Note: the PDK is modified. The flow below ran on IHP SG13G2 with a modified .lib file, in which the cells' delays, pin capacitances and power were randomly rescaled. The results are therefore not those of the original IHP SG13G2. The other PDK files (.lef, .gds, wire RC) are unchanged.

**src/rtl/keypad_scanner.sv**
```systemverilog
// keypad_scanner: scans a 4x4 matrix keypad one column at a time and debounces
// both the press and the release of a key. Each physical press produces one
// 4-bit key code {row, column}, held behind a valid/ack handshake for the CPU.
module keypad_scanner #(
    parameter int SCAN_DIV     = 1000,
    parameter int DEBOUNCE_CNT = 20000
) (
    input  logic       clk_i,
    input  logic       reset_i,
    input  logic [3:0] row_i,
    output logic [3:0] col_o,
    output logic [3:0] key_val_o,
    output logic       key_valid_o,
    input  logic       key_ack_i,
    output logic       key_down_o,
    output logic       overrun_o
);

    localparam int DWELL_W = $clog2(SCAN_DIV);
    localparam int DEB_W   = $clog2(DEBOUNCE_CNT);
    localparam logic [DWELL_W-1:0] DWELL_LAST = DWELL_W'(SCAN_DIV - 1);
    localparam logic [DEB_W-1:0]   DEB_LAST   = DEB_W'(DEBOUNCE_CNT - 1);

    typedef enum logic [1:0] {
        ST_SCAN,
        ST_DEBOUNCE,
        ST_HOLD
    } scanState_t;

    // Synchronizer for the asynchronous row lines.
    logic [3:0]         r_rowMeta;
    logic [3:0]         r_rowSync;

    // Scanner state.
    scanState_t         r_state;
    logic [1:0]         r_colIdx;
    logic [DWELL_W-1:0] r_dwell;
    logic [DEB_W-1:0]   r_deb;
    logic [3:0]         r_pattern;

    // Handshake outputs.
    logic [3:0]         r_keyVal;
    logic               r_keyValid;
    logic               r_keyDown;
    logic               r_overrun;

    // Next-state values from the FSM.
    scanState_t         w_stateNext;
    logic [1:0]         w_colIdxNext;
    logic [DWELL_W-1:0] w_dwellNext;
    logic [DEB_W-1:0]   w_debNext;
    logic [3:0]         w_patternNext;
    logic               w_accept;
    logic               w_release;
    logic [1:0]         w_lowRow;

    // Two flops settle the row lines before the FSM looks at them; reset parks
    // them at "no key" so a still-held key is detected fresh afterwards.
    always_ff @(posedge clk_i) begin
        if (reset_i) begin
            r_rowMeta <= 4'hF;
            r_rowSync <= 4'hF;
        end else begin
            r_rowMeta <= row_i;
            r_rowSync <= r_rowMeta;
        end
    end

    // Next-state logic: dwell on each column, chase a candidate pattern through
    // the debounce window, then sit in HOLD until the keypad has been quiet long
    // enough. Every counter restarts on a state change so none can overflow.
    always_comb begin
        w_stateNext   = r_state;
        w_colIdxNext  = r_colIdx;
        w_dwellNext   = r_dwell;
        w_debNext     = r_deb;
        w_patternNext = r_pattern;
        w_accept      = 1'b0;
        w_release     = 1'b0;
        case (r_state)
            ST_SCAN: begin
                if (r_dwell == DWELL_LAST) begin
                    w_dwellNext = '0;
                    if (r_rowSync == 4'hF) begin
                        w_colIdxNext = r_colIdx + 2'd1;
                    end else begin
                        w_patternNext = r_rowSync;
                        w_debNext     = '0;
                        w_stateNext   = ST_DEBOUNCE;
                    end
                end else begin
                    w_dwellNext = r_dwell + 1'b1;
                end
            end
            ST_DEBOUNCE: begin
                if (r_rowSync == r_pattern) begin
                    if (r_deb == DEB_LAST) begin
                        w_accept    = 1'b1;
                        w_debNext   = '0;
                        w_stateNext = ST_HOLD;
                    end else begin
                        w_debNext = r_deb + 1'b1;
                    end
                end else begin
                    w_dwellNext = '0;
                    w_debNext   = '0;
                    w_stateNext = ST_SCAN;
                end
            end
            ST_HOLD: begin
                if (r_rowSync == 4'hF) begin
                    if (r_deb == DEB_LAST) begin
                        w_release    = 1'b1;
                        w_debNext    = '0;
                        w_dwellNext  = '0;
                        w_colIdxNext = r_colIdx + 2'd1;
                        w_stateNext  = ST_SCAN;
                    end else begin
                        w_debNext = r_deb + 1'b1;
                    end
                end else begin
                    w_debNext = '0;
                end
            end
            default: begin
                w_dwellNext = '0;
                w_debNext   = '0;
                w_stateNext = ST_SCAN;
            end
        endcase
    end

    // The lowest-numbered closed row wins when several rows in one column are low.
    always_comb begin
        w_lowRow = 2'd3;
        if (!r_pattern[0]) begin
            w_lowRow = 2'd0;
        end else if (!r_pattern[1]) begin
            w_lowRow = 2'd1;
        end else if (!r_pattern[2]) begin
            w_lowRow = 2'd2;
        end
    end

    // State register for the scanner FSM and its counters.
    always_ff @(posedge clk_i) begin
        if (reset_i) begin
            r_state   <= ST_SCAN;
            r_colIdx  <= 2'd0;
            r_dwell   <= '0;
            r_deb     <= '0;
            r_pattern <= 4'hF;
        end else begin
            r_state   <= w_stateNext;
            r_colIdx  <= w_colIdxNext;
            r_dwell   <= w_dwellNext;
            r_deb     <= w_debNext;
            r_pattern <= w_patternNext;
        end
    end

    // Handshake: an accept always wins over an ack in the same cycle. Overrun
    // flags a new key landing on an unread one, and the newest code is kept.
    always_ff @(posedge clk_i) begin
        if (reset_i) begin
            r_keyVal   <= 4'h0;
            r_keyValid <= 1'b0;
            r_keyDown  <= 1'b0;
            r_overrun  <= 1'b0;
        end else begin
            if (w_accept) begin
                r_keyVal   <= {w_lowRow, r_colIdx};
                r_keyValid <= 1'b1;
                r_overrun  <= r_keyValid && !key_ack_i;
            end else if (key_ack_i && r_keyValid) begin
                r_keyValid <= 1'b0;
                r_overrun  <= 1'b0;
            end
            if (w_accept) begin
                r_keyDown <= 1'b1;
            end else if (w_release) begin
                r_keyDown <= 1'b0;
            end
        end
    end

    assign col_o       = ~(4'b0001 << r_colIdx);
    assign key_val_o   = r_keyVal;
    assign key_valid_o = r_keyValid;
    assign key_down_o  = r_keyDown;
    assign overrun_o   = r_overrun;

endmodule

```
**config.mk**
```make
export PLATFORM = ihp-sg13g2
export DESIGN_NAME = keypad_scanner
export DESIGN_NICKNAME = d
export VERILOG_FILES = /design/src/rtl/keypad_scanner.sv
export SDC_FILE = /design/constraint.sdc
export NUM_CORES = 1
export LEC_CHECK = 0
export ABC_AREA = 1
export BUFFER_PORTS_ARGS = -buffer_cell sg13g2_buf_2
export CORE_ASPECT_RATIO = 1.25
export CORE_MARGIN = 20
export CORE_UTILIZATION = 51
export DETAILED_ROUTE_END_ITERATION = 10
export LIB_FILES = /design/modified/sg13g2_stdcell_typ_1p20V_25C.lib
export PLACE_DENSITY = 0.77
export SLEW_MARGIN = 10
export SYNTH_ARGS = -nofsm -noshare
export SYNTH_HDL_FRONTEND = slang
export SYNTH_SLANG_ARGS = --single-unit
```
**constraint.sdc**
```tcl
create_clock -name clk_i -period 2.37 [get_ports clk_i]
set_input_delay 0.3555 -clock clk_i [delete_from_list [all_inputs] [get_ports clk_i]]
set_output_delay 0.3555 -clock clk_i [all_outputs]
set_load 0.01 [all_outputs]
```
**ihp-sg13g2_excerpts/config.mk**
```make
# Excerpt of ihp-sg13g2/config.mk
# The design's config.mk overrides what is set with ?=.
export DONT_USE_CELLS += \
sg13g2_lgcp_1 \
sg13g2_sighold \
sg13g2_slgcp_1 \
sg13g2_dfrbp_2
export CORE_MARGIN ?= 17.5
export PLACE_DENSITY ?= 0.65
export MIN_ROUTING_LAYER    ?= Metal2
export MAX_ROUTING_LAYER    ?= Metal5
```
**ihp-sg13g2_excerpts/tech.lef**
```lef
# Excerpt of ihp-sg13g2/lef/sg13g2_tech.lef
LAYER Metal2
  TYPE ROUTING ;
  DIRECTION VERTICAL ;
  PITCH 0.48 ;
  WIDTH 0.20 ;
END Metal2
LAYER Metal3
  TYPE ROUTING ;
  DIRECTION HORIZONTAL ;
  PITCH 0.42 ;
  WIDTH 0.20 ;
END Metal3
LAYER Metal4
  TYPE ROUTING ;
  DIRECTION VERTICAL ;
  PITCH 0.48 ;
  WIDTH 0.20 ;
END Metal4
LAYER Metal5
  TYPE ROUTING ;
  DIRECTION HORIZONTAL ;
  PITCH 0.42 ;
  WIDTH 0.20 ;
END Metal5
# Excerpt of ihp-sg13g2/lef/sg13g2_stdcell.lef
SITE CoreSite
  CLASS CORE ;
  SIZE 0.48 BY 3.78 ;
END CoreSite
```
**ihp-sg13g2_excerpts/setRC.tcl**
```tcl
# Excerpt of ihp-sg13g2/setRC.tcl
# Resistance in kohm and capacitance in pF, per um of wire. Final timing uses extracted values instead.
set_layer_rc -layer Metal2 -resistance 2.53519E-03 -capacitance 1.69121E-04
set_layer_rc -layer Metal3 -resistance 1.54329E-03 -capacitance 1.82832E-04
set_layer_rc -layer Metal4 -resistance 6.31424E-04 -capacitance 1.66454E-04
set_layer_rc -layer Metal5 -resistance 6.84051E-04 -capacitance 8.57431E-05
set_wire_rc -signal -resistance 2.07259E-03 -capacitance 1.73072E-04
set_wire_rc -clock -resistance 2.48603E-03 -capacitance 1.44812E-04
```
**ihp-sg13g2_excerpts/modified/cells.lib**
```liberty
/* modified .lib: these are not the original PDK's values */
/* An excerpt, not the whole library; the values are the modified ones that the flow read. It holds,
   for a selection of cell families, the type with the most total area after synthesis of the first
   run. It also covers part of the worst setup path after layout of the first run. Delay tables are
   given for some arcs of that path, cut to the rows and columns near its slews and loads. The other
   tables are samples, cut to their first index points. Everything else is left out. */
/* /design/modified/sg13g2_stdcell_typ_1p20V_25C.lib (modified) */
library (sg13g2_stdcell_typ_1p20V_25C) {
  delay_model : table_lookup;
  capacitive_load_unit (1,pf);
  leakage_power_unit : "1pW";
  time_unit : "1ns";
  voltage_unit : "1V";
  nom_voltage : 1.2;
  power_lut_template (POWER_7x7ds1) {
    variable_1 : input_transition_time;
    variable_2 : total_output_net_capacitance;
  }
  lu_table_template (TIMING_DELAY_7x7ds1) {
    variable_1 : input_net_transition;
    variable_2 : total_output_net_capacitance;
  }
  power_lut_template (passive_POWER_7x1ds1) {
    variable_1 : input_transition_time;
  }
  cell (sg13g2_a21oi_1) {
    area : 9.072;
    cell_leakage_power : 178.584;
    pin (Y) {
      direction : "output";
      function : "!((A1*A2)+B1)";
      max_capacitance : 0.3;
      timing () {
        related_pin : "A1";
        timing_sense : negative_unate;
        timing_type : combinational;
        cell_fall (TIMING_DELAY_7x7ds1) {
          index_1 ("0.174, 0.3294");
          index_2 ("0.001, 0.0234");
          values ( \
            "0.114664, 0.281472", \
            "0.148005, 0.358713" \
          );
        }
      }
    }
    pin (A1) {
      direction : "input";
      capacitance : 0.00400851;
    }
    pin (A2) {
      direction : "input";
      capacitance : 0.00405582;
    }
    pin (B1) {
      direction : "input";
      capacitance : 0.00382813;
    }
  }
  cell (sg13g2_buf_2) {
    area : 9.072;
    pin (X) {
      direction : "output";
      function : "A";
      max_capacitance : 0.6;
      timing () {
        related_pin : "A";
        timing_sense : positive_unate;
        timing_type : combinational;
        cell_rise (TIMING_DELAY_7x7ds1) {
          index_1 ("0.0966, 0.174, 0.3294");
          index_2 ("0.001, 0.0468, 0.078");
          values ( \
            "0.184212, 0.324504, 0.410627", \
            "0.231934, 0.375145, 0.4614", \
            "0.301, 0.452542, 0.537392" \
          );
        }
      }
    }
    pin (A) {
      direction : "input";
      capacitance : 0.00311692;
    }
  }
  cell (sg13g2_buf_8) {
    area : 23.5872;
    cell_leakage_power : 761.959;
    pin (X) {
      direction : "output";
      function : "A";
      max_capacitance : 2.4;
    }
    pin (A) {
      direction : "input";
      capacitance : 0.0101933;
    }
  }
  cell (sg13g2_dfrbpq_1) {
    area : 48.9888;
    cell_leakage_power : 500.306;
    pin (Q) {
      direction : "output";
      function : "IQ";
      max_capacitance : 0.3;
      timing () {
        related_pin : "CLK";
        timing_sense : non_unate;
        timing_type : rising_edge;
        cell_rise (TIMING_DELAY_7x7ds1) {
          index_1 ("0.0186, 0.0966, 0.174");
          index_2 ("0.001, 0.0234, 0.039");
          values ( \
            "0.215711, 0.305747, 0.365523", \
            "0.267559, 0.358389, 0.418325", \
            "0.302982, 0.393645, 0.453566" \
          );
        }
      }
    }
    pin (CLK) {
      direction : "input";
      capacitance : 0.00340671;
      internal_power () {
        rise_power (passive_POWER_7x1ds1) {
          index_1 ("0.0186, 0.0966");
          values ( \
            "0.00706995, 0.00682272" \
          );
        }
      }
    }
    pin (D) {
      direction : "input";
      capacitance : 0.00174613;
    }
    pin (RESET_B) {
      direction : "input";
      capacitance : 0.00625659;
    }
    ff (IQ,IQN) {
      clear : "RESET_B'";
      clocked_on : "CLK";
      next_state : "D";
    }
  }
  cell (sg13g2_inv_1) {
    area : 5.4432;
    cell_leakage_power : 80.6441;
    pin (Y) {
      direction : "output";
      function : "!(A)";
      max_capacitance : 0.3;
    }
    pin (A) {
      direction : "input";
      capacitance : 0.00375636;
    }
  }
  cell (sg13g2_inv_2) {
    area : 7.2576;
    pin (Y) {
      direction : "output";
      function : "!(A)";
      max_capacitance : 0.6;
      timing () {
        related_pin : "A";
        timing_sense : negative_unate;
        timing_type : combinational;
        cell_rise (TIMING_DELAY_7x7ds1) {
          index_1 ("0.0966, 0.174");
          index_2 ("0.001, 0.0468");
          values ( \
            "0.0380398, 0.143189", \
            "0.0466989, 0.180919" \
          );
        }
      }
    }
    pin (A) {
      direction : "input";
      capacitance : 0.00743409;
    }
  }
  cell (sg13g2_nand2_1) {
    area : 7.2576;
    cell_leakage_power : 82.8705;
    pin (Y) {
      direction : "output";
      function : "!(A*B)";
      max_capacitance : 0.3;
      internal_power () {
        related_pin : "B";
        rise_power (POWER_7x7ds1) {
          index_1 ("0.0186, 0.0966, 0.174");
          index_2 ("0.001, 0.0234");
          values ( \
            "0.00113171, 0.00121731", \
            "0.0010432, 0.00113833", \
            "0.0011107, 0.00110255" \
          );
        }
      }
    }
    pin (A) {
      direction : "input";
      capacitance : 0.00389601;
    }
    pin (B) {
      direction : "input";
      capacitance : 0.00402046;
    }
  }
  cell (sg13g2_nand2_2) {
    area : 10.8864;
    pin (Y) {
      direction : "output";
      function : "!(A*B)";
      max_capacitance : 0.6;
      timing () {
        related_pin : "A";
        timing_sense : negative_unate;
        timing_type : combinational;
        cell_fall (TIMING_DELAY_7x7ds1) {
          index_1 ("0.0966, 0.174, 0.3294");
          index_2 ("0.001, 0.0468");
          values ( \
            "0.0554772, 0.193669", \
            "0.0689237, 0.234661", \
            "0.0870225, 0.299155" \
          );
        }
      }
    }
    pin (A) {
      direction : "input";
      capacitance : 0.00754869;
    }
    pin (B) {
      direction : "input";
      capacitance : 0.00771273;
    }
  }
  cell (sg13g2_nor2_1) {
    area : 7.2576;
    cell_leakage_power : 140.141;
    pin (Y) {
      direction : "output";
      function : "!(A+B)";
      max_capacitance : 0.3;
      internal_power () {
        related_pin : "B";
        rise_power (POWER_7x7ds1) {
          index_1 ("0.0186, 0.0966");
          index_2 ("0.001, 0.0234, 0.039");
          values ( \
            "0.00156733, 0.00186049, 0.00186224", \
            "0.0015088, 0.00168276, 0.00170768" \
          );
        }
      }
    }
    pin (A) {
      direction : "input";
      capacitance : 0.0035576;
    }
    pin (B) {
      direction : "input";
      capacitance : 0.0034153;
    }
  }
  cell (sg13g2_nor2b_2) {
    area : 12.7008;
    pin (Y) {
      direction : "output";
      function : "!(A+!B_N)";
      max_capacitance : 0.6;
      timing () {
        related_pin : "A";
        timing_sense : negative_unate;
        timing_type : combinational;
        cell_rise (TIMING_DELAY_7x7ds1) {
          index_1 ("0.174, 0.3294");
          index_2 ("0.001, 0.0468, 0.078");
          values ( \
            "0.0684906, 0.261762, 0.363441", \
            "0.0845281, 0.325967, 0.438265" \
          );
        }
      }
    }
    pin (A) {
      direction : "input";
      capacitance : 0.00663583;
    }
    pin (B_N) {
      direction : "input";
      capacitance : 0.00313615;
    }
  }
  cell (sg13g2_nor3_2) {
    area : 16.3296;
    pin (Y) {
      direction : "output";
      function : "!(A+B+C)";
      max_capacitance : 0.6;
      timing () {
        related_pin : "C";
        timing_sense : negative_unate;
        timing_type : combinational;
        cell_rise (TIMING_DELAY_7x7ds1) {
          index_1 ("0.0966, 0.174");
          index_2 ("0.001, 0.0468");
          values ( \
            "0.0771754, 0.313951", \
            "0.0930081, 0.347927" \
          );
        }
      }
    }
    pin (A) {
      direction : "input";
      capacitance : 0.00673884;
    }
    pin (B) {
      direction : "input";
      capacitance : 0.00672961;
    }
    pin (C) {
      direction : "input";
      capacitance : 0.00651906;
    }
  }
  cell (sg13g2_o21ai_1) {
    area : 9.072;
    cell_leakage_power : 164.632;
    pin (Y) {
      direction : "output";
      function : "!((A1+A2)*B1)";
      max_capacitance : 0.3;
      timing () {
        related_pin : "A1";
        timing_sense : negative_unate;
        timing_type : combinational;
        cell_rise (TIMING_DELAY_7x7ds1) {
          index_1 ("0.0186, 0.0966, 0.174");
          index_2 ("0.001, 0.0234");
          values ( \
            "0.131678, 0.440545", \
            "0.187836, 0.504383", \
            "0.224351, 0.559017" \
          );
        }
      }
    }
    pin (A1) {
      direction : "input";
      capacitance : 0.00306811;
    }
    pin (A2) {
      direction : "input";
      capacitance : 0.00303995;
    }
    pin (B1) {
      direction : "input";
      capacitance : 0.00292076;
    }
  }
  cell (sg13g2_tiehi) {
    area : 7.2576;
    cell_leakage_power : 92.3251;
    pin (L_HI) {
      direction : "output";
      function : "1";
    }
  }
  cell (sg13g2_xnor2_1) {
    area : 14.5152;
    cell_leakage_power : 260.988;
    pin (Y) {
      direction : "output";
      function : "!(A^B)";
      max_capacitance : 0.3;
      timing () {
        related_pin : "A";
        timing_sense : non_unate;
        timing_type : combinational;
        cell_rise (TIMING_DELAY_7x7ds1) {
          index_1 ("0.0186, 0.0966");
          index_2 ("0.001, 0.0234, 0.039");
          values ( \
            "0.097369, 0.333683, 0.494661", \
            "0.146669, 0.391264, 0.552893" \
          );
        }
      }
    }
    pin (A) {
      direction : "input";
      capacitance : 0.00567801;
    }
    pin (B) {
      direction : "input";
      capacitance : 0.00513919;
    }
  }
}
```
(results with the modified .lib)
# Use of the excerpt's cells after synthesis of the first run
[synth_cells_by_type] lib_cell="dfrbpq_1" count=48 total_area_um2=2351.5
[synth_cells_by_type] lib_cell="nor2_1" count=54 total_area_um2=391.9
[synth_cells_by_type] lib_cell="nand2_1" count=47 total_area_um2=341.1
[synth_cells_by_type] lib_cell="a21oi_1" count=27 total_area_um2=244.9
[synth_cells_by_type] lib_cell="inv_1" count=41 total_area_um2=223.2
[synth_cells_by_type] lib_cell="xnor2_1" count=4 total_area_um2=58.1
[synth_cells_by_type] lib_cell="o21ai_1" count=6 total_area_um2=54.4
[synth_cells_by_type] lib_cell="nand2_2" count=3 total_area_um2=32.7
[synth_cells_by_type] lib_cell="nor2b_2" count=2 total_area_um2=25.4
[synth_cells_by_type] lib_cell="buf_8" count=1 total_area_um2=23.6
[synth_cells_by_type] lib_cell="buf_2" count=2 total_area_um2=18.1
[synth_cells_by_type] lib_cell="nor3_2" count=1 total_area_um2=16.3
[synth_cells_by_type] lib_cell="inv_2" count=1 total_area_um2=7.3
[synth_cells_by_type] lib_cell="tiehi" count=1 total_area_um2=7.3
[synth_cells_by_type] lib_cell="other types (12)" count=73 total_area_um2=691.1
[synth_cells_by_type] lib_cell="total" count=311 total_area_um2=4486.9

# Worst setup path after layout of the first run, arc by arc
# Loads are pin plus wire capacitance. Wire resistance can move a delay away from a plain table lookup.
[layout_launch] path_type="register to register" launch_clock_arrival_ns=0.5215
[layout_path_arcs] lib_cell="dfrbpq_1" pins="CLK to Q" edge_in_out="rise to rise" wire_delay_in_ns=0.0000 input_slew_ns=0.0955 fanout=3 load_pF=0.0167 cell_delay_ns=0.3304
[layout_path_arcs] lib_cell="nand2_2" pins="A to Y" edge_in_out="rise to fall" wire_delay_in_ns=0.0002 input_slew_ns=0.1048 fanout=4 load_pF=0.0224 cell_delay_ns=0.1226
[layout_path_arcs] lib_cell="nor3_2" pins="C to Y" edge_in_out="fall to rise" wire_delay_in_ns=0.0002 input_slew_ns=0.1005 fanout=3 load_pF=0.0192 cell_delay_ns=0.1726
[layout_path_arcs] lib_cell="nand2_2" pins="A to Y" edge_in_out="rise to fall" wire_delay_in_ns=0.0002 input_slew_ns=0.1747 fanout=3 load_pF=0.0182 cell_delay_ns=0.1311
[layout_path_arcs] lib_cell="inv_2" pins="A to Y" edge_in_out="fall to rise" wire_delay_in_ns=0.0001 input_slew_ns=0.1004 fanout=2 load_pF=0.0119 cell_delay_ns=0.0637
[layout_path_arcs] lib_cell="nand3b_1" pins="B to Y" edge_in_out="rise to fall" wire_delay_in_ns=0.0001 input_slew_ns=0.0500 fanout=5 load_pF=0.0265 cell_delay_ns=0.2556
[layout_path_arcs] lib_cell="nor2b_2" pins="A to Y" edge_in_out="fall to rise" wire_delay_in_ns=0.0003 input_slew_ns=0.2789 fanout=1 load_pF=0.0074 cell_delay_ns=0.1108
[layout_path_arcs] lib_cell="nor2b_2" pins="A to Y" edge_in_out="rise to fall" wire_delay_in_ns=0.0000 input_slew_ns=0.0943 fanout=3 load_pF=0.0166 cell_delay_ns=0.0741
[layout_path_arcs] lib_cell="nor2_2" pins="B to Y" edge_in_out="fall to rise" wire_delay_in_ns=0.0001 input_slew_ns=0.0512 fanout=5 load_pF=0.0265 cell_delay_ns=0.1358
[layout_path_arcs] lib_cell="buf_2" pins="A to X" edge_in_out="rise to rise" wire_delay_in_ns=0.0003 input_slew_ns=0.1402 fanout=8 load_pF=0.0389 cell_delay_ns=0.3282
[layout_path_arcs] lib_cell="a21oi_1" pins="A1 to Y" edge_in_out="rise to fall" wire_delay_in_ns=0.0006 input_slew_ns=0.1769 fanout=1 load_pF=0.0039 cell_delay_ns=0.1368
[layout_path_arcs] lib_cell="nor2_1" pins="B to Y" edge_in_out="fall to rise" wire_delay_in_ns=0.0000 input_slew_ns=0.0912 fanout=1 load_pF=0.0035 cell_delay_ns=0.0811
[layout_path_end] arrival_ns=2.4667 required_ns=2.7305 path_slack_ns=0.2638

(results with the modified .lib)
==> results.md, run 1 <==
| Item | Reported | Unit |
|---|---|---|
| Routed wire length | 6320 | um |
| Clock Latency Late Sink | 0.53 | ns |
| Result of the run | complete, no violations | - |
| Fraction of the yosys area taken by sequential cells | 52.4 | % |
| Routed length on Metal3 | 2480 | um |
| Worst-case vdd ir drop | 2.10 | mV |
| Clock tree buffer depth | 2 | - |
| Routed Metal2 length | 3660 | um |
| Cell type group with the largest total delay on the critical path | simple AND/OR/NAND/NOR gates | - |
| Worst Path Arrival | 2.47 | ns |
| Crit path buf inv count | 2 | - |
| Wire per inst | 16.0 | um |
| Cell area after synthesis | 4490 | um^2 |
| Total clock buffers created by CTS | 9 | - |
| Fin. Hold Viols | 0 | - |
| Placed insts | 384 | - |
| Most common cell after layout, fill and taps aside | nor2_1 | - |
| Post-synthesis cell count | 311 | - |
| Switching part of the total | 21.7 | % |
| Number of remaining DRC errors | 0 | - |
| Number of DRC violations after detailed-routing iteration 0 | 88 | - |
| RSZ-0062 raised after global routing | no | - |
| Buffers inserted during post-CTS setup optimization | 0 | - |
| Worst setup SP type | register | - |
| Port Buffer Count | 17 | - |
| Slowest cell on the critical path | dfrbpq_1 | - |
| Per-cell via count in the routed design | 4.92 | - |
| Relative contribution of combinational cells to total power | 3.9 | % |
| Final antenna-violating net count | 0 | - |
| Type of destination of the critical path | register | - |
| Hold Buf Count CTS | 0 | - |
| CTS tree | done | - |
| Worst setup path class | reg2reg | - |
| Pin count of the biggest net entering global routing | 9 | - |
| # resized after CTS | 0 | - |
| Diode insertion count for antenna repair | 0 | - |
| Internal Dissipation | 0.784 | mW |
| Nets@finish | 403 | - |
| Cell row count | 27 | - |
| Aggregate global routing overflow | 0 | - |
| CP Cell Sequence | nand2_2 -> nor3_2 -> nand2_2 -> inv_2 -> nand3b_1 -> nor2b_2 -> nor2b_2 -> nor2_2 -> buf_2 -> a21oi_1 -> nor2_1 | - |
| Post-DP Area | 5020 | um^2 |
| Kind of path behind the tightest hold check | in2reg | - |
| Vias in the first global route | 1976 | - |
| Count of yosys warnings during synthesis | 1 | - |
| Max-slew headroom at the worst pin | 85.1 | % |
| Share of the core filled with cells | 60.6 | % |
| Post-synthesis sequential element count | 48 | - |
| Pwr/cell area | 194 | nW/um^2 |
| Portion of total power attributed to sequential cells | 68.4 | % |
| Max Fanout on Critical Path | 8 | - |
| Number of well-tap cells placed | 0 | - |
| Switching power of the nets | 0.217 | mW |
| Most used flip-flop cell after synthesis | dfrbpq_1 | - |
| Tot GR Track Use | 5.29 | % |
| Routed Metal4 length | 152 | um |
| Count of H-tree levels built during CTS | 3 | - |
| Initial DRT Pass Iterations | 4 | - |
| Die outline width | 124 | um |
| Clock slew at reported path FFs | 0.10 | ns |
| Total Negative Setup Slacks | 0 | ns |
| Half-perimeter wire length after detailed placement | 4930 | um |
| Vias | 1940 | - |
| Number of sinks on the clock net | 48 | - |
| Maxcap violations | 0 | - |
| Standby leakage power | 332 | nW |
| Worst-case clock skew | 0.0122 | ns |
| Avg Cell Area, Syn | 14.4 | um^2 |
| Area inside the core boundary | 8520 | um^2 |
| Required arrival time at the worst endpoint | 2.73 | ns |
| Number of max-slew violations in the final report | 0 | - |
| Unique masters post-synth | 26 | - |
| Commonest non-fill, non-tap cells in the layout | nor2_1 (54), dfrbpq_1 (48), tiehi (48) | - |
| Max Clock Freq | 0.475 | GHz |
| Final-layout worst hold slack | 0.0614 | ns |
| Worst slew pin tran | 0.375 | ns |
| Fraction of the cycle the final worst path needs | 88.9 | % |
| Time the worst path needs with I/O delays and setup | 2.11 | ns |
| First-pass GRT wire length | 10900 | um |
| Share of power burned in the clock network | 27.8 | % |
| Post-layout instance count excluding filler cells | 394 | - |
| Fraction of final layout cells with drive strength greater than 1 | 9.14 | % |
| Area growth from synthesis to layout | 15.2 | % |
| Initial antenna violation count | 0 | - |
| Initial cell density of the core | 52.6 | % |
| Root buffer cell | buf_4 | - |
| Setup violation total in the final timing report | 0 | - |
| Final instance area | 5170 | um^2 |
| IO Count | 18 | - |
| Weighted congestion reported at the end of routability-driven placement | 0.482 | - |
| Stage delay of the slowest cell on the critical path | 0.33 | ns |
| Area of the die | 17900 | um^2 |
| Pins over their fanout limit | 0 | - |
| Die Height | 145 | um |
kinds of logic (layout without fill, tap and decap cells):
family | count (synthesis) | in the layout | synth area share (%)
simple gates | 171 | 171 | 31.3
buf+inv | 49 | 85 | 6.87
flops | 48 | 48 | 52.4
compound gates | 37 | 37 | 7.64
xor+xnor | 5 | 5 | 1.62
other cells | 1 | 48 | 0.162
per-layer routing:
layer | global-route usage (%) | vias to the layer above | part of all wire [%]
Metal1 | - | 1141 | -
Metal2 | 14.8 | 773 | 58
Metal3 | 7.31 | 24 | 39
Metal4 | 0 | 2 | 2.4
Metal5 | 0 | - | 0.47
per-stage QoR:
step           setup WS [ns]  power (mW)
6_report               0.264        1.00
5_1_grt               0.0972        1.05
3_3_place_gp           0.409       0.740
3_5_place_dp           0.296       0.741
2_1_floorplan          0.657       0.730
4_1_cts                0.260        1.02
cell type report:
cell class,count,area (um^2)
clock buffers,9,131
fillers,489,3350
inverters,42,230
multi-input cells,213,1820
flip-flops and latches,48,2350
tie cells,48,348
repair buffers,34,288
cells in the mapped netlist, types with 4 or more instances:
cell type,count,area (um^2)
nor2b_1,16,145
xnor2_1,4,58.1
nor3_1,21,191
nand3_1,8,72.6
inv_1,41,223
nand2b_1,11,99.8
nor2_1,54,392
a22oi_1,4,43.4
a21oi_1,27,245
nand2_1,47,341
dfrbpq_1,48,2350
o21ai_1,6,54.4
sequential cells by signal (all words and copies together) (netlist names):
signal and flops:
r_rowSync 4, r_deb 15, r_colIdx 2, r_state 2, r_rowMeta 4, r_pattern 4
overrun_o 1, key_val_o 4, key_valid_o 1, r_dwell 10, key_down_o 1
power groups by stage:
stage | clock [mW] | combinational [mW] | sequential, mW
5_1_grt | 0.320 | 0.0453 | 0.685
3_3_place_gp | 0 | 0.0363 | 0.704
6_report | 0.278 | 0.0388 | 0.685
3_5_place_dp | 0 | 0.0370 | 0.704
2_1_floorplan | 0 | 0.0272 | 0.703
4_1_cts | 0.295 | 0.0371 | 0.684
worst register-to-register path, stage delays in order, from the launching register on:
cell      delay [ns]
dfrbpq_1        0.33
nand2_2         0.12
nor3_2          0.17
nand2_2         0.13
inv_2           0.06
nand3b_1        0.26
nor2b_2         0.11
nor2b_2         0.07
nor2_2          0.14
buf_2           0.33
a21oi_1         0.14
nor2_1          0.08
path summary, 6_finish.rpt:
check	cells past startpoint	slack [ns]	from	end
setup / recovery	11	0.26	r_deb[0]	r_dwell[2]
hold / removal	2	0.06	row_i[2]	r_rowMeta[2]
setup reg to reg	11	0.26	r_deb[0]	r_dwell[2]
hold reg to reg	1	0.38	r_rowMeta[2]	r_rowSync[2]
Note: power is estimated with default switching activity, not from simulation.
==> inputs of run 2 (changes only) <==
--- a/config.mk
+++ b/config.mk
@@ -6,7 +6,8 @@
 export NUM_CORES = 1
 export LEC_CHECK = 0
 export ABC_AREA = 1
-export BUFFER_PORTS_ARGS = -buffer_cell sg13g2_buf_2
+export ABC_CLOCK_PERIOD_IN_PS = 2370
+export BUFFER_PORTS_ARGS = -buffer_cell sg13g2_buf_4
 export CORE_ASPECT_RATIO = 1.25
 export CORE_MARGIN = 20
 export CORE_UTILIZATION = 51
==> constraint.sdc (replaced) <==
create_clock -name clk_i -period 2.37 [get_ports clk_i]
set_input_delay 0.1185 -clock clk_i [delete_from_list [all_inputs] [get_ports clk_i]]
set_output_delay 0.1185 -clock clk_i [all_outputs]
set_load 0.01 [all_outputs]
(results with the modified .lib)
==> run 2 against run 1 <==
Net effect:
- sequential share of layout area is 1.3 points lower
- utilization rose by 1.8 points
- via count increased by 5.5%
- critical path type unchanged
- largest cell class unchanged
==> results.md, run 2 (synthesis gave the netlist of run 1 again) <==
| Item | Reported | Unit |
|---|---|---|
| Initial cell density of the core | 52.6 | % |
| Final antenna-violating net count | 0 | - |
| Area of combinational cells with multiple inputs | 1820 | um^2 |
| Fill cells | 471 | - |
| Setup violation total in the final timing report | 0 | - |
| Largest registers | r_deb (15), r_dwell (10) | - |
| Area of the die | 17900 | um^2 |
| Total Negative Setup Slacks | 0 | ns |
| Clock tree buffer depth | 2 | - |
| Flip-flop count of the largest register after layout | 15 | - |
| Routed wire length | 6460 | um |
| Type of destination of the critical path | register | - |
| Time the worst path needs with I/O delays and setup | 2.10 | ns |
| Register cell area after layout | 2350 | um^2 |
| Fraction of the cycle the final worst path needs | 88.7 | % |
| Half-perimeter wire length after detailed placement | 4990 | um |
| Area growth from synthesis to layout | 18.6 | % |
| Clock Latency Late Sink | 0.53 | ns |
| Initial antenna violation count | 0 | - |
| RSZ-0062 raised after global routing | no | - |
| IO Count | 18 | - |
| Max Fanout on Critical Path | 8 | - |
| Maxcap violations | 0 | - |
| Clock slew at reported path FFs | 0.10 | ns |
| Max-slew headroom at the worst pin | 85.1 | % |
| Nets@finish | 404 | - |
| First-pass GRT wire length | 11000 | um |
| Cell row count | 27 | - |
| Worst setup path class | reg2reg | - |
| Number of max-slew violations in the final report | 0 | - |
| Vias | 2046 | - |
| Die Height | 145 | um |
| Worst hold path stage count | 1 | - |
| Aggregate global routing overflow | 0 | - |
| Required arrival time at the worst endpoint | 2.73 | ns |
| Pin count of the biggest net entering global routing | 9 | - |
| Fraction of final layout cells with drive strength greater than 1 | 9.11 | % |
| Wire per inst | 16.3 | um |
| Count of H-tree levels built during CTS | 3 | - |
| Per-cell via count in the routed design | 5.18 | - |
| Initial DRT Pass Iterations | 4 | - |
| Fin. Hold Viols | 0 | - |
| Post-layout instance count excluding filler cells | 395 | - |
| Kind of path behind the tightest hold check | reg2reg | - |
| Worst-case clock skew | 0.00892 | ns |
| Worst Reg2Reg Path Length in Cells | 11 | - |
| Vias in the first global route | 2000 | - |
| Worst Path Arrival | 2.46 | ns |
| Port Buffer Count | 17 | - |
| Buffers inserted during post-CTS setup optimization | 0 | - |
| Placed insts | 380 | - |
| Pwr/cell area | 190 | nW/um^2 |
| Worst-case vdd ir drop | 3.26 | mV |
| Weighted congestion reported at the end of routability-driven placement | 0.484 | - |
| Register with the most flip-flops | r_deb | - |
| Area inside the core boundary | 8520 | um^2 |
| Max Clock Freq | 0.476 | GHz |
| CTS tree | done | - |
| Total clock buffers created by CTS | 9 | - |
| Most common cell after layout, fill and taps aside | nor2_1 | - |
| Number of well-tap cells placed | 0 | - |
| Number of sinks on the clock net | 48 | - |
| Pins over their fanout limit | 0 | - |
| Standby leakage power | 326 | nW |
| Result of the run | complete, no violations | - |
| Commonest non-fill, non-tap cells in the layout | nor2_1 (54), dfrbpq_1 (48), tiehi (48) | - |
| Number of remaining DRC errors | 0 | - |
| Worst setup SP type | register | - |
| Tot GR Track Use | 5.28 | % |
| Number of DRC violations after detailed-routing iteration 0 | 131 | - |
| Root buffer cell | buf_4 | - |
| Worst slew pin tran | 0.374 | ns |
| Die outline width | 124 | um |
| Diode insertion count for antenna repair | 0 | - |
## run 2: timing repair
action / in CTS / in global routing
endpoints found under the hold margin: 9 / 0
hold buffers: 6 / 0
endpoints found under the setup margin: 0 / 2
resized for setup: 0 / 1
## run 2: final cells by class
| type | count | share of cell area (%) |
|---|---|---|
| Tie cell | 48 | 6.55 |
| Timing Repair Buffer | 35 | 8.25 |
| Multi-Input combinational cell | 213 | 34.2 |
| Inverter | 42 | 4.33 |
| Sequential cell | 48 | 44.2 |
| Clock buffer | 9 | 2.46 |
## run 2: path summary, 6_finish.rpt
check | start | end | slack [ns]
setup / recovery | r_deb[0] | r_dwell[1] | 0.27
hold / removal | r_rowMeta[1] | r_rowSync[1] | 0.38
setup reg to reg | r_deb[0] | r_dwell[1] | 0.27
hold reg to reg | r_rowMeta[1] | r_rowSync[1] | 0.38
## run 2: where the power goes
group / internal [mW] / total [mW] / switching [mW]
registers: 0.681 / 0.685 / 0.00356
clock network: 0.0932 / 0.282 / 0.188
logic: 0.0133 / 0.0428 / 0.0294
total: 0.787 / 1.01 / 0.221
## run 2: layer usage
layer | track usage (%) | vias to the layer above | share of wire (%) | routed length (um)
Metal2 | 14.6 | 867 | 58 | 3720
Metal1 | - | 1141 | - | -
Metal5 | 0 | - | 0.031 | 2
Metal3 | 7.47 | 36 | 40 | 2570
Metal4 | 0 | 2 | 2.6 | 168
## run 2: worst max-delay path, stage by stage, from the launching register on
cell and delay [ns]:
dfrbpq_1 0.33, nand2_2 0.13, nor3_2 0.18, nand2_2 0.13, inv_2 0.06, nand3b_1 0.26, nor2b_2 0.11, nor2b_2 0.08
nor2_2 0.14, buf_4 0.32, a21oi_1 0.11, nor2_1 0.08
## run 2: stage by stage
| stage | hold WS (ns) | worst slack [ns] | power [mW] | utilization (%) | instance area (um^2) |
|---|---|---|---|---|---|
| after floorplan | 0.242 | 0.657 | 0.730 | - | 4830 |
| after global placement | 0.349 | 0.271 | 0.740 | 59.7 | 5090 |
| after detailed placement | 0.348 | 0.247 | 0.741 | 59.7 | 5090 |
| after CTS | 0.384 | 0.188 | 1.02 | 62.3 | 5310 |
| after global routing | 0.403 | 0.00968 | 1.06 | 62.4 | 5320 |
| final | 0.385 | 0.268 | 1.01 | 62.4 | 5320 |
==> inputs of run 3 (changes only) <==
==> constraint.sdc (replaced) <==
create_clock -name clk_i -period 2.37 [get_ports clk_i]
set_input_delay 0.474 -clock clk_i [delete_from_list [all_inputs] [get_ports clk_i]]
set_output_delay 0.474 -clock clk_i [all_outputs]
set_load 0.01 [all_outputs]
(results with the modified .lib)
==> run 3 against run 2 <==
Net effect:
- worst hold slack worse by 0.22 ns
- critical endpoint is now r_dwell[4]
- clock power hardly changed
- via count is 3.4% lower
- global-route usage hardly changed
- sequential share of layout area is 0.83 points higher
- total power hardly changed
==> results.md, run 3 (synthesis gave the netlist of run 1 again) <==
| Item | Reported | Unit |
|---|---|---|
| Result of the run | complete, no violations | - |
| Number of sinks on the clock net | 48 | - |
| Worst setup path class | reg2reg | - |
| Area growth from synthesis to layout | 16.4 | % |
| Number of well-tap cells placed | 0 | - |
| Hold Buf Count CTS | 0 | - |
| Diode insertion count for antenna repair | 0 | - |
| Number of max-slew violations in the final report | 0 | - |
| Fraction of the cycle the final worst path needs | 88.3 | % |
| Power, Total | 1.01 | mW |
| First-pass GRT wire length | 10900 | um |
| Weighted congestion reported at the end of routability-driven placement | 0.482 | - |
| Kind of path behind the tightest hold check | in2reg | - |
| Setup violation total in the final timing report | 0 | - |
| Largest registers | r_deb (15), r_dwell (10) | - |
| Time the worst path needs with I/O delays and setup | 2.09 | ns |
| Initial DRT Pass Iterations | 4 | - |
| Die Height | 145 | um |
| Pin count of the biggest net entering global routing | 9 | - |
| Fin. Hold Viols | 0 | - |
| Flip-flop count of the largest register after layout | 15 | - |
| Per-cell via count in the routed design | 5.08 | - |
| Share of the core filled with cells | 61.3 | % |
| CTS tree | done | - |
| IO Count | 18 | - |
| Internal Dissipation | 0.784 | mW |
| Commonest non-fill, non-tap cells in the layout | nor2_1 (54), dfrbpq_1 (48), tiehi (48) | - |
| Worst-case vdd ir drop | 2.38 | mV |
| Routed length on Metal3 | 2530 | um |
| Switching part of the total | 22.2 | % |
| Wire per inst | 16.5 | um |
| Worst setup slack after layout | 0.276 | ns |
| Half-perimeter wire length after detailed placement | 5050 | um |
| Initial antenna violation count | 0 | - |
| Total clock buffers created by CTS | 9 | - |
| Clock slew at reported path FFs | 0.11 | ns |
| Portion of total power attributed to sequential cells | 67.9 | % |
| Final antenna-violating net count | 0 | - |
| Area of the die | 17900 | um^2 |
| Share of power burned in the clock network | 28.3 | % |
| Cell row count | 27 | - |
| Routed wire length | 6420 | um |
| Standby leakage power | 335 | nW |
| Vias in the first global route | 1939 | - |
| # resized after CTS | 0 | - |
| Relative contribution of combinational cells to total power | 3.8 | % |
| Post-layout instance count excluding filler cells | 389 | - |
| Count of H-tree levels built during CTS | 3 | - |
| Routed Metal4 length | 91 | um |
| Clock tree buffer depth | 2 | - |
| Clock Latency Late Sink | 0.55 | ns |
| Die outline width | 124 | um |
| Worst slew pin tran | 0.350 | ns |
| Tot GR Track Use | 5.24 | % |
| Port Buffer Count | 17 | - |
| Register with the most flip-flops | r_deb | - |
| Fraction of final layout cells with drive strength greater than 1 | 10.0 | % |
| Buffers inserted during post-CTS setup optimization | 0 | - |
| Number of DRC violations after detailed-routing iteration 0 | 81 | - |
| Number of remaining DRC errors | 0 | - |
| Worst setup SP type | register | - |
| Worst Path Arrival | 2.47 | ns |
| Switching power of the nets | 0.224 | mW |
| Pwr/cell area | 193 | nW/um^2 |
| Setup WS pre-CTS | 0.310 | ns |
| Nets@finish | 398 | - |
| Required arrival time at the worst endpoint | 2.75 | ns |
| Area inside the core boundary | 8520 | um^2 |
| Routed Metal2 length | 3790 | um |
| Maxcap violations | 0 | - |
| Max Clock Freq | 0.478 | GHz |
| Vias | 1977 | - |
| Max Fanout on Critical Path | 8 | - |
| Placed insts | 380 | - |
| Aggregate global routing overflow | 0 | - |
| Most common cell after layout, fill and taps aside | nor2_1 | - |
| Pins over their fanout limit | 0 | - |
| Worst-case clock skew | 0.0179 | ns |
| Total Negative Setup Slacks | 0 | ns |
| RSZ-0062 raised after global routing | no | - |
| Type of destination of the critical path | register | - |
| Max-slew headroom at the worst pin | 86.0 | % |
| Root buffer cell | buf_4 | - |
| Initial cell density of the core | 52.6 | % |
## run 3: cell count changes in the layout (fill, tap and decap cells not counted), sizes merged
cell / change
dlygate4sd3: -6
## run 3: final timing paths
check	slack [ns]	cells past startpoint	startpoint	endpoint
max	0.28	11	r_deb[2]	r_dwell[4]
min	0.16	2	row_i[2]	r_rowMeta[2]
max reg2reg	0.28	11	r_deb[2]	r_dwell[4]
min reg2reg	0.39	1	r_rowMeta[3]	r_rowSync[3]
## run 3: power groups by stage
stage / Clock (mW) / Combinational, mW / Sequential [mW]
after global routing: 0.321 / 0.0447 / 0.684
final: 0.285 / 0.0385 / 0.685
after floorplan: 0 / 0.0272 / 0.703
after CTS: 0.296 / 0.0378 / 0.684
after global placement: 0 / 0.0368 / 0.704
after detailed placement: 0 / 0.0377 / 0.704
## run 3: layer usage
metal	GRT usage (%)	up-vias	share of wire, %
Metal3	7.25	19	39
Metal1	-	1126	-
Metal2	14.6	832	59
Metal4	0	0	1.4
Metal5	0	-	0
## run 3: worst max-delay path, stage by stage, from the launching register on
cell      delay, ns
dfrbpq_1       0.34
inv_1          0.10
nor3_2         0.18
nand2_2        0.12
inv_2          0.06
nand3b_1       0.25
nor2b_2        0.11
nor2b_2        0.07
nor2_2         0.13
buf_2          0.33
a21oi_1        0.15
nor2_1         0.09
## run 3: metrics by stage
| step | hold slack (ns) | area [um^2] |
|---|---|---|
| 2_1_floorplan | 0.345 | 4830 |
| 3_3_place_gp | 0.347 | 5090 |
| 3_5_place_dp | 0.353 | 5090 |
| 4_1_cts | 0.145 | 5220 |
| 5_1_grt | 0.119 | 5220 |
| 6_report | 0.163 | 5220 |
## run 3: area by class of cell
cell class	instances	area [um^2]
fillers	475	3300
flip-flops and latches	48	2350
multi-input cells	213	1820
tie cells	48	348
repair buffers	29	341
inverters	42	230
clock buffers	9	131
